$ cat config.mk
export PLATFORM = ihp-sg13g2
export DESIGN_NAME = shift_seq
export DESIGN_NICKNAME = d
export VERILOG_FILES = /design/src/rtl/shift_seq.sv
export SDC_FILE = /design/constraint.sdc
export NUM_CORES = 1
export LEC_CHECK = 0
export BUFFER_PORTS_ARGS = -buffer_cell sg13g2_buf_2
export CAP_MARGIN = 0
export CORE_ASPECT_RATIO = 1.2
export CORE_MARGIN = 25
export CORE_UTILIZATION = 25
export CTS_CLUSTER_DIAMETER = 120
export DETAILED_ROUTE_END_ITERATION = 10
export SETUP_SLACK_MARGIN = 0.02
export SKIP_LAST_GASP = 1
export SLEW_MARGIN = 20
export SYNTH_ARGS = -nofsm -noshare
export SYNTH_HDL_FRONTEND = slang
export SYNTH_SLANG_ARGS = --single-unit
$ cat constraint.sdc
create_clock -name clk -period 0.8 [get_ports clk]
set_clock_uncertainty 0.1 [all_clocks]
set_input_delay 0.08 -clock clk [delete_from_list [all_inputs] [get_ports clk]]
set_output_delay 0.08 -clock clk [all_outputs]
set_load 0.1 [all_outputs]
$ cat src/rtl/shift_seq.sv
// Sequencer driving a single-step 8-bit rotate shifter across multiple cycles.
// It feeds each shifter result back as the next operand and returns the final value and carry.
module shift_seq #(
    parameter int CNT_W = 3
) (
    input  logic             clk,
    input  logic             rst_n,
    input  logic             req_valid,
    output logic             req_ready,
    input  logic [7:0]       req_data,
    input  logic [CNT_W-1:0] req_cnt,
    input  logic             req_dir,
    output logic             fbus,
    output logic             flbus,
    output logic             frbus,
    output logic [7:0]       sh_a,
    input  logic [7:0]       sh_w,
    input  logic             sh_cf,
    output logic             resp_valid,
    input  logic             resp_ready,
    output logic [7:0]       resp_data,
    output logic             resp_cf,
    output logic             busy
);

    typedef enum logic [1:0] {
        S_IDLE  = 2'd0,
        S_PASS  = 2'd1,
        S_SHIFT = 2'd2,
        S_DONE  = 2'd3
    } state_e;

    localparam logic [CNT_W-1:0] ONE = CNT_W'(1);

    state_e           state_q;
    logic [7:0]       acc_q;
    logic [CNT_W-1:0] rem_q;
    logic             dir_q;
    logic             cf_q;

    // sh_w/sh_cf are only sampled in PASS/SHIFT, when the shifter is being strobed.
    always_ff @(posedge clk or negedge rst_n) begin
        if (!rst_n) begin
            state_q <= S_IDLE;
            acc_q   <= 8'h00;
            rem_q   <= '0;
            dir_q   <= 1'b0;
            cf_q    <= 1'b0;
        end else begin
            case (state_q)
                S_IDLE: begin
                    if (req_valid) begin
                        acc_q   <= req_data;
                        rem_q   <= req_cnt;
                        dir_q   <= req_dir;
                        state_q <= (req_cnt == '0) ? S_PASS : S_SHIFT;
                    end
                end
                S_PASS: begin
                    acc_q   <= sh_w;
                    cf_q    <= 1'b0;
                    state_q <= S_DONE;
                end
                S_SHIFT: begin
                    acc_q <= sh_w;
                    cf_q  <= sh_cf;
                    if (rem_q != '0) begin
                        rem_q <= rem_q - ONE;
                    end
                    if (rem_q <= ONE) begin
                        state_q <= S_DONE;
                    end
                end
                S_DONE: begin
                    if (resp_ready) begin
                        state_q <= S_IDLE;
                    end
                end
                default: state_q <= S_IDLE;
            endcase
        end
    end

    // Strobes decode straight from state so an asynchronous reset drops them at once.
    assign fbus       = (state_q == S_PASS);
    assign flbus      = (state_q == S_SHIFT) && !dir_q;
    assign frbus      = (state_q == S_SHIFT) &&  dir_q;
    assign sh_a       = acc_q;
    assign req_ready  = (state_q == S_IDLE);
    assign busy       = (state_q != S_IDLE);
    assign resp_valid = (state_q == S_DONE);
    assign resp_data  = acc_q;
    assign resp_cf    = cf_q;

endmodule

==> impl_metrics.csv, run 1 <==
group,metric,value,unit
critical_path,path_common_cell,"buf_1",
sta,setup_viol,21,
critical_path,crit_path_cell_trace,"buf_1 > nor2_2 > buf_2 > buf_1 > nand2_1 > mux2_1",
routing,final_antenna_net_count,0,
critical_path,cp-start-kind,"flip-flop",
yosys,synth_cell_type_count,21,
floorplanning,initial_core_util,26.4,%
routing,num_vias,928,
critical_path,slowest_delay,0.20,ns
power_and_ir_drop,p_switching,3.14,mW
global_routing,grt_overflow,0,
power_and_ir_drop,p_int,3.85,mW
power_and_ir_drop,p_leak,255,nW
sta,worst_pin_slew,0.140,ns
critical_path,arrival,0.95,ns
power_and_ir_drop,sw_frac_of_total,44.9,%
yosys,synth_nets,128,
global_routing,grt_pass1_wl,7.10,mm
routing,drc,0,
power_and_ir_drop,p_total,6.99,mW
critical_path,cp_num_buf_inv,3,
floorplanning,die_w,126,µm
yosys,syn_avg_cell_area,16.7,µm²
sta,setup_ws,-0.181,ns
placement,pre_cts_ws,-0.0912,ns
clock_tree,tritoncts,"built",
critical_path,cp_top_family,"buffers and inverters",
routing,wl_per_cell,27.3,µm
floorplanning,core_area,0.00651,mm²
routing,drtIter0Drc,44,
clock_tree,cts_htree_levels,2,
global_routing,grt_start_max_net_pins,9,
status,failed_checks,"negative setup slack",
sta,max_freq,1020,MHz
sta,setup_tns,-2.13,ns
critical_path,critPathSlowestCell,"dfrbpq_2",
critical_path,worstRegToRegCells,6,
clock_tree,ctsRootBufferMaster,"buf_4",
sta,period_share,123,%
finish,drive_gt1_share,53.3,%
routing,via_per_inst,5.16,
finish,antenna_cells,0,
critical_path,critPathKind,"flip-flop to flip-flop",
hold_path,min_path_cells,3,
critical_path,end_kind,"flip-flop",
yosys,synthCells,103,
placement,numPortBuffers,47,
finish,layout_commonest_cell,"buf_2",
clock_tree,cts_inserted_buffers,5,
critical_path,required,0.77,ns
placement,place.gp.congestion,0.519,
critical_path,timing.rr.end,"dir_q$_DFFE_PN0P_",
hold_path,holdPathEnd,"rem_q[0]$_DFFE_PN0P_",
job,drv_cap,0,
finish,nets,205,
sta,hold_violations,0,
power_and_ir_drop,seq_power_share,25.8,%
clock_tree,clkLatencyLatePin,0.19,ns
global_routing,grt_pass1_vias,960,
global_routing,track_usage,3.81,%
sta,max_slew_margin,94.4,%
power_and_ir_drop,peakVddDrop,16.6,mV
routing,wl,4.92,mm
sta,min_period,0.981,ns
floorplanning,die_y,141,µm
floorplanning,die_area,0.0177,mm²
global_routing,antenna_found_initial,0,
clock_tree,clk_pin_slew,0.04,ns
sta,rsz0062_at_grt,"true",
power_and_ir_drop,p_clk_share,6.3,%
critical_path,reg2reg_from,"state_q[1]$_DFFE_PN0P_",
hold_path,hold_start,"req_cnt[0]",
floorplanning,taps,0,
critical_path,crit_fanout,5,
sta,drv_fanout,0,
critical_path,rrSetupSlack,-0.18,ns
routing,drt_first_pass_iters,4,
hold_path,hp-class,"input port to flip-flop",
power_and_ir_drop,combinationalPowerShare,67.9,%
status,status,"finished, violations left",
yosys,synth_warnings,1,
power_and_ir_drop,power_density,2360,mW/mm²
sta,maxSlewViolCount,0,
floorplanning,io_pins,48,
placement,dp_hpwl,3.52,mm
finish,layout-area-overhead-vs-synth,71.7,%
yosys,synth_area,0.00172,mm²
yosys,synth_seq_cells,15,
finish,final_cell_mix,"buf_2, buf_4, o21ai_1",
clock_tree,max-clock-path-buffers,2,
clock_tree,cts_sinks,15,
yosys,synth-seq-area-share,42.7,%
floorplanning,rows,23,
## cells by family after synthesis
logic type | after synthesis | synth area share (%)
buffers and inverters | 25 | 16.2
and+or+nand+nor | 22 | 11.5
muxes | 12 | 13.1
DFF | 15 | 42.7
AOI/OAI and AO/OA | 29 | 16.5
## worst reg2reg max path, stage delays in order, from the launching register on
cell and delay [ns]:
dfrbpq_2 0.20, buf_1 0.09, nor2_2 0.09, buf_2 0.11, buf_1 0.07, nand2_1 0.07, mux2_1 0.13
## routing by layer
layer	wire length (µm)	global-route usage (%)	vias to the layer above	share of wire, %
Metal5	0	0	-	0
Metal4	59	0	0	1.2
Metal3	1830	5.31	15	37
Metal2	3030	10.6	398	62
Metal1	-	-	515	-
## flip-flops by register name, summed over array words and instances (netlist names)
| register | cells |
|---|---|
| resp_cf | 1 |
| dir_q | 1 |
| resp_data | 8 |
| state_q | 2 |
| rem_q | 3 |
## stage by stage
| stage | hold WS [ns] | utilization [%] | instances | area [µm²] |
|---|---|---|---|---|
| global placement | 0.158 | 35.7 | 148 | 2330 |
| finish | 0.0287 | 45.4 | 180 | 2960 |
| floorplan | 0.0770 | - | 103 | 1770 |
| global route | 0.0185 | 45.4 | 180 | 2960 |
| CTS | 0.0222 | 43.6 | 176 | 2840 |
| detailed placement | 0.158 | 35.7 | 148 | 2330 |
## cells in the mapped netlist, drive strengths merged
master / count / area, µm²
dfrbpq: 15 / 735
o21ai: 16 / 145
and2: 3 / 27.2
a22oi: 12 / 130
nor2b: 8 / 76.2
mux2: 12 / 225
nand2b: 2 / 18.1
nand2: 3 / 21.8
nor2: 4 / 36.3
a21oi: 1 / 9.07
or2: 1 / 9.07
nor3: 1 / 9.07
inv: 10 / 54.4
buf: 15 / 225
## power by group through the flow
stage               Clock (mW)  Combinational, mW  Sequential (mW)
CTS                      0.449               4.47             1.79
detailed placement           0               3.84             1.79
global route             0.483               4.96             1.85
floorplan                    0               2.14             2.45
finish                   0.438               4.75             1.80
global placement             0               3.83             1.78
## how the worst max path moves through the flow
| stage | end | start | depth (start not counted) | slack (ns) |
|---|---|---|---|---|
| after floorplan | resp_data[0]$_DFFE_PN0P_ | state_q[0]$_DFFE_PN0P_ | 4 | -0.33 |
| after global placement | flbus | state_q[1]$_DFFE_PN0P_ | 3 | -0.07 |
| after detailed placement | resp_data[3]$_DFFE_PN0P_ | state_q[1]$_DFFE_PN0P_ | 3 | -0.09 |
| after CTS | flbus | state_q[1]$_DFFE_PN0P_ | 3 | -0.17 |
| after global routing | dir_q$_DFFE_PN0P_ | state_q[1]$_DFFE_PN0P_ | 6 | -0.23 |
| final | dir_q$_DFFE_PN0P_ | state_q[1]$_DFFE_PN0P_ | 6 | -0.18 |
## final cells by class
| class | instances | area (µm²) |
|---|---|---|
| clock buffer | 6 | 79.8 |
| clock inverter | 1 | 5.44 |
| fill | 391 | 3550 |
| inverter | 10 | 59.9 |
| multi-input combinational | 63 | 731 |
| sequential | 15 | 755 |
| timing repair buffer | 85 | 1320 |
## what timing repair did
item | 4_1_cts | 5_1_grt
setup buffers | 13 | 5
hold buffers | 8 | 0
endpoints found under the setup margin | 36 | 23
gates resized for setup | 35 | 10
pin swaps | 0 | 4
hold endpoints to repair | 8 | 0
Power figures use the tool's default switching activity.
==> run 2, diff against run 1 <==
==> constraint.sdc (replaced) <==
create_clock -name clk -period 0.8 [get_ports clk]
set_clock_uncertainty 0.1 [all_clocks]
set_input_delay 0.04 -clock clk [delete_from_list [all_inputs] [get_ports clk]]
set_output_delay 0.04 -clock clk [all_outputs]
set_load 0.1 [all_outputs]
==> run 2 against run 1 <==
Compared with the run above:
- the flow still finishes with violations (negative setup slack)
- count of clock-buffer cells in the layout up 1
- power down 7.1%
- die area unchanged
- wire length down 2.4%
- critical endpoint is now busy
- largest cell class unchanged
- combinational power down 10%
- critical path depth down 1
- critical path type is now flip-flop to primary output
- sequential share of layout area up 1.2 points
- highest routed layer unchanged
- largest power group unchanged
==> impl_metrics.csv, run 2 (same netlist as run 1, synthesis figures left out) <==
group,metric,value,unit
finish,largest_reg_flops,8,
critical_path,critPathKind,"flip-flop to primary output",
routing,via_per_inst,5.10,
power_and_ir_drop,p_leak,258,nW
routing,drc,0,
sta,drv_fanout,0,
global_routing,track_usage,3.81,%
finish,layout.cells.non_filler,183,
sta,max_freq,1060,MHz
routing,num_vias,934,
job,drv_cap,0,
critical_path,arrival,0.80,ns
clock_tree,clk_pin_slew,0.04,ns
global_routing,grt_pass1_vias,985,
floorplanning,die_area,0.0177,mm²
global_routing,antenna_found_initial,0,
sta,worst_pin_slew,0.228,ns
clock_tree,tritoncts,"built",
finish,final_util,43.4,%
critical_path,path_common_cell,"buf_8",
placement,place.gp.congestion,0.552,
clock_tree,clkLatencyLatePin,0.18,ns
hold_path,hp-class,"input port to asynchronous set/reset pin",
placement,numPortBuffers,47,
floorplanning,io_pins,48,
routing,wl_per_cell,26.3,µm
critical_path,critPathSlowestCell,"dfrbpq_2",
finish,final_cell_mix,"buf_2, buf_1, o21ai_1",
routing,final_antenna_net_count,0,
status,failed_checks,"negative setup slack",
status,status,"finished, violations left",
power_and_ir_drop,peakVddDrop,13.2,mV
finish,drive_gt1_share,50.8,%
placement,dp_hpwl,3.57,mm
sta,maxSlewViolCount,0,
critical_path,cp_top_family,"buffers and inverters",
power_and_ir_drop,p_total,6.49,mW
clock_tree,max-clock-path-buffers,2,
finish,layout-area-overhead-vs-synth,64.0,%
sta,setup_ws,-0.143,ns
routing,drtIter0Drc,63,
sta,rsz0062_at_grt,"true",
floorplanning,taps,0,
routing,drt_first_pass_iters,4,
power_and_ir_drop,power_density,2300,mW/mm²
floorplanning,rows,23,
critical_path,crit_fanout,4,
critical_path,required,0.66,ns
sta,min_period,0.943,ns
finish,nets,207,
critical_path,slowest_delay,0.20,ns
floorplanning,core_area,0.00651,mm²
clock_tree,cts_sinks,15,
sta,max_slew_margin,90.9,%
sta,setup_viol,20,
sta,hold_violations,0,
sta,period_share,118,%
global_routing,grt_start_max_net_pins,9,
critical_path,cp-start-kind,"flip-flop",
global_routing,grt_overflow,0,
routing,wl,4.80,mm
critical_path,end_kind,"primary output",
critical_path,cp_num_buf_inv,4,
finish,layout_commonest_cell,"buf_2",
clock_tree,cts_htree_levels,2,
finish,antenna_cells,0,
critical_path,crit_path_cell_trace,"buf_8 > nor2_2 > buf_8 > inv_8 > buf_16",
clock_tree,cts_inserted_buffers,5,
floorplanning,die_w,126,µm
floorplanning,die_y,141,µm
global_routing,grt_pass1_wl,7.14,mm
placement,dpl.cell_count,152,
clock_tree,ctsRootBufferMaster,"buf_4",
floorplanning,initial_core_util,26.4,%
[run 2: cell types whose count changed in the layout (fill, tap and decap cells not counted), sizes merged]
cell         before  now
buf              83   84
dlygate4sd3       8   10
[run 2: final timing paths]
kind / startpoint / to / slack, ns / cells after the start
worst max-delay path: state_q[1]$_DFFE_PN0P_ / busy / -0.14 / 5
worst min register to register: rem_q[2]$_DFFE_PN0P_ / rem_q[2]$_DFFE_PN0P_ / 0.22 / 2
max in group asynchronous: rst_n / rem_q[2]$_DFFE_PN0P_ / 0.40 / 2
worst max register to register: state_q[1]$_DFFE_PN0P_ / resp_data[4]$_DFFE_PN0P_ / -0.13 / 6
min in group clk: req_cnt[0] / rem_q[0]$_DFFE_PN0P_ / 0 / 3
worst min-delay path: rst_n / resp_cf$_DFFE_PN0P_ / 0.002 / 1
[run 2: routing by layer]
layer / GRT usage, % / wire, µm / share of wire, %
Metal2: 10.8 / 2870 / 60
Metal3: 5.01 / 1760 / 37
Metal4: 0.211 / 167 / 3.5
Metal5: 0 / 0 / 0
[run 2: area by class of cell]
class	count	area, µm²
Fill cell	399	3690
Timing Repair Buffer	87	1180
Sequential cell	15	755
Multi-Input combinational cell	63	729
Clock buffer	7	87.1
Inverter	10	67.1
Clock inverter	1	5.44
[run 2: power by group]
part,switching (mW),total (mW),internal (mW)
Combinational,2.67,4.27,1.60
Clock,0.185,0.445,0.260
Sequential,0.210,1.78,1.57
Total,3.06,6.49,3.43
[run 2: timing repair]
action / CTS / global route
hold endpoints to repair: 10 / 0
endpoints found under the setup margin: 21 / 23
hold buffers: 10 / 0
setup buffers: 9 / 4
resized for setup: 17 / 6
pin swaps: 5 / 5
[run 2: through the flow]
step	area (µm²)	worst slack [ns]	setup TNS (ns)	hold slack (ns)
6_report	2820	-0.143	-1.98	0.00204
5_1_grt	2820	-0.186	-2.86	0.00311
4_1_cts	2760	-0.163	-1.59	0.00224
3_5_place_dp	2350	-0.0760	-0.860	0.118
3_3_place_gp	2350	-0.0695	-0.634	0.120
2_1_floorplan	1770	-0.331	-2.47	0.0370
==> run 3, diff against run 2 <==
--- a/config.mk
+++ b/config.mk
@@ -12,6 +12,7 @@
 export CORE_UTILIZATION = 25
 export CTS_CLUSTER_DIAMETER = 120
 export DETAILED_ROUTE_END_ITERATION = 10
+export REMOVE_ABC_BUFFERS = 1
 export SETUP_SLACK_MARGIN = 0.02
 export SKIP_LAST_GASP = 1
 export SLEW_MARGIN = 20
==> run 3 against run 2 <==
Compared with the run above:
- the flow still finishes with violations (negative setup slack)
- clock power shrank 6.7%
- sequential cell count is the same
- wire length shrank 4.8%
- die area is the same
- core utilization grew 1.4 points
- critical endpoint is now resp_valid
- largest cell class unchanged
- largest power group unchanged
==> impl_metrics.csv, run 3 (same netlist as run 1, synthesis figures left out) <==
group,metric,value,unit
global_routing,grt_pass1_vias,980,
global_routing,antenna_found_initial,0,
floorplanning,core_area,0.00651,mm²
global_routing,grt_start_max_net_pins,9,
sta,setup_viol,20,
power_and_ir_drop,p_leak,258,nW
global_routing,grt_pass1_wl,6.85,mm
sta,hold_violations,0,
placement,dp_hpwl,3.63,mm
placement,dpl_cell_area,0.00233,mm²
routing,final_antenna_net_count,0,
floorplanning,taps,0,
critical_path,worstRegToRegCells,6,
finish,final_area,0.00291,mm²
power_and_ir_drop,peakVddDrop,21.9,mV
sta,min_period,0.923,ns
status,failed_checks,"negative setup slack",
routing,num_vias,913,
sta,rsz0062_at_grt,"true",
hold_path,hp-class,"input port to flip-flop",
critical_path,end_kind,"primary output",
floorplanning,rows,23,
finish,nets,198,
global_routing,grt_overflow,0,
routing,drtIter0Drc,47,
clock_tree,tritoncts,"built",
sta,max_freq,1080,MHz
power_and_ir_drop,power_density,2340,mW/mm²
critical_path,required,0.66,ns
job,drv_cap,0,
finish,drive_gt1_share,48.3,%
floorplanning,initial_core_util,26.4,%
power_and_ir_drop,p_total,6.82,mW
routing,metal3RoutedLength,2.23,mm
finish,layout_commonest_cell,"buf_2",
routing,wl_metal4,32,µm
sta,max_slew_margin,93.3,%
clock_tree,cts_inserted_buffers,5,
clock_tree,clk_pin_slew,0.04,ns
finish,antenna_cells,0,
critical_path,critPathKind,"flip-flop to primary output",
routing,drt_first_pass_iters,4,
finish,largest_reg_flops,8,
critical_path,crit_fanout,4,
clock_tree,ctsRootBufferMaster,"buf_4",
floorplanning,die_area,0.0177,mm²
finish,final_cell_mix,"buf_2, buf_4, o21ai_1",
finish,layout-area-overhead-vs-synth,69.2,%
sta,maxSlewViolCount,0,
clock_tree,clkLatencyLatePin,0.19,ns
routing,drc,0,
critical_path,arrival,0.78,ns
sta,worst_pin_slew,0.167,ns
floorplanning,die_w,126,µm
routing,wl_per_cell,26.6,µm
sta,drv_fanout,0,
hold_path,min_path_cells,4,
status,status,"finished, violations left",
sta,setup_ws,-0.123,ns
clock_tree,cts_sinks,15,
routing,via_per_inst,5.31,
routing,wl_metal2,2.31,mm
floorplanning,die_y,141,µm
global_routing,track_usage,3.67,%
critical_path,cp-start-kind,"flip-flop",
clock_tree,max-clock-path-buffers,2,
routing,wl,4.57,mm
critical_path,rrSetupSlack,-0.10,ns
sta,period_share,115,%
placement,place.gp.congestion,0.576,
floorplanning,io_pins,48,
clock_tree,cts_htree_levels,2,
placement,numPortBuffers,47,
run 3: cell types whose count changed in the layout (fill, tap and decap cells not counted), moves of 7 or more:
cell and change:
buf_2 -20, buf_8 +7, buf_4 +11, dfrbpq_2 -9, dfrbpq_1 +9, buf_1 -9
run 3: power by group:
part	internal [mW]	total, mW	switching, mW
registers	1.53	1.78	0.245
clock network	0.232	0.415	0.182
logic	1.97	4.63	2.66
total	3.74	6.82	3.09
run 3: cell type report:
| type | count | area (µm²) |
|---|---|---|
| sequential | 15 | 738 |
| clock buffer | 5 | 72.6 |
| fill | 392 | 3600 |
| multi-input combinational | 63 | 729 |
| inverter | 10 | 67.1 |
| timing repair buffer | 78 | 1300 |
| clock inverter | 1 | 5.44 |
run 3: worst paths after layout:
path,startpoint,end
setup / recovery,state_q[0]$_DFFE_PN0P_,resp_valid
hold / removal,req_cnt[2],state_q[0]$_DFFE_PN0P_
setup reg to reg,state_q[1]$_DFFE_PN0P_,resp_data[0]$_DFFE_PN0P_
hold reg to reg,rem_q[0]$_DFFE_PN0P_,rem_q[0]$_DFFE_PN0P_
max in group asynchronous,rst_n,resp_cf$_DFFE_PN0P_
min in group asynchronous,rst_n,dir_q$_DFFE_PN0P_
run 3: per-layer routing:
metal   vias to the layer above  part of all wire, %  GRT usage [%]
Metal1                      498                    -              -
Metal2                      404                   51           8.87
Metal3                       11                   49           6.12
Metal4                        0                 0.70              0
Metal5                        -                    0              0
run 3: timing repair:
action                                 4_1_cts  5_1_grt
gates cloned                                 0        0
setup buffers                                4        1
pin swaps                                    2        7
setup endpoints to repair                   32       30
hold buffers                                 9        0
resized for setup                           32       19
endpoints found under the hold margin       10        0
run 3: metrics by stage:
step	worst slack (ns)	utilization, %	hold WS [ns]	setup TNS [ns]	std cells
after global routing	-0.174	44.8	0.00827	-2.59	172
final	-0.123	44.8	0.00206	-1.44	172
after global placement	-0.0542	35.7	0.116	-0.591	152
after CTS	-0.136	42.0	-0.0120	-1.66	171
after detailed placement	-0.0811	35.7	0.117	-0.888	152
after floorplan	-0.652	-	0.0370	-8.67	88
run 3: worst max-delay path, cell delays in order, from the launching register on:
cell      delay, ns
dfrbpq_2       0.22
buf_8          0.09
and2_2         0.12
buf_8          0.08
buf_16         0.08
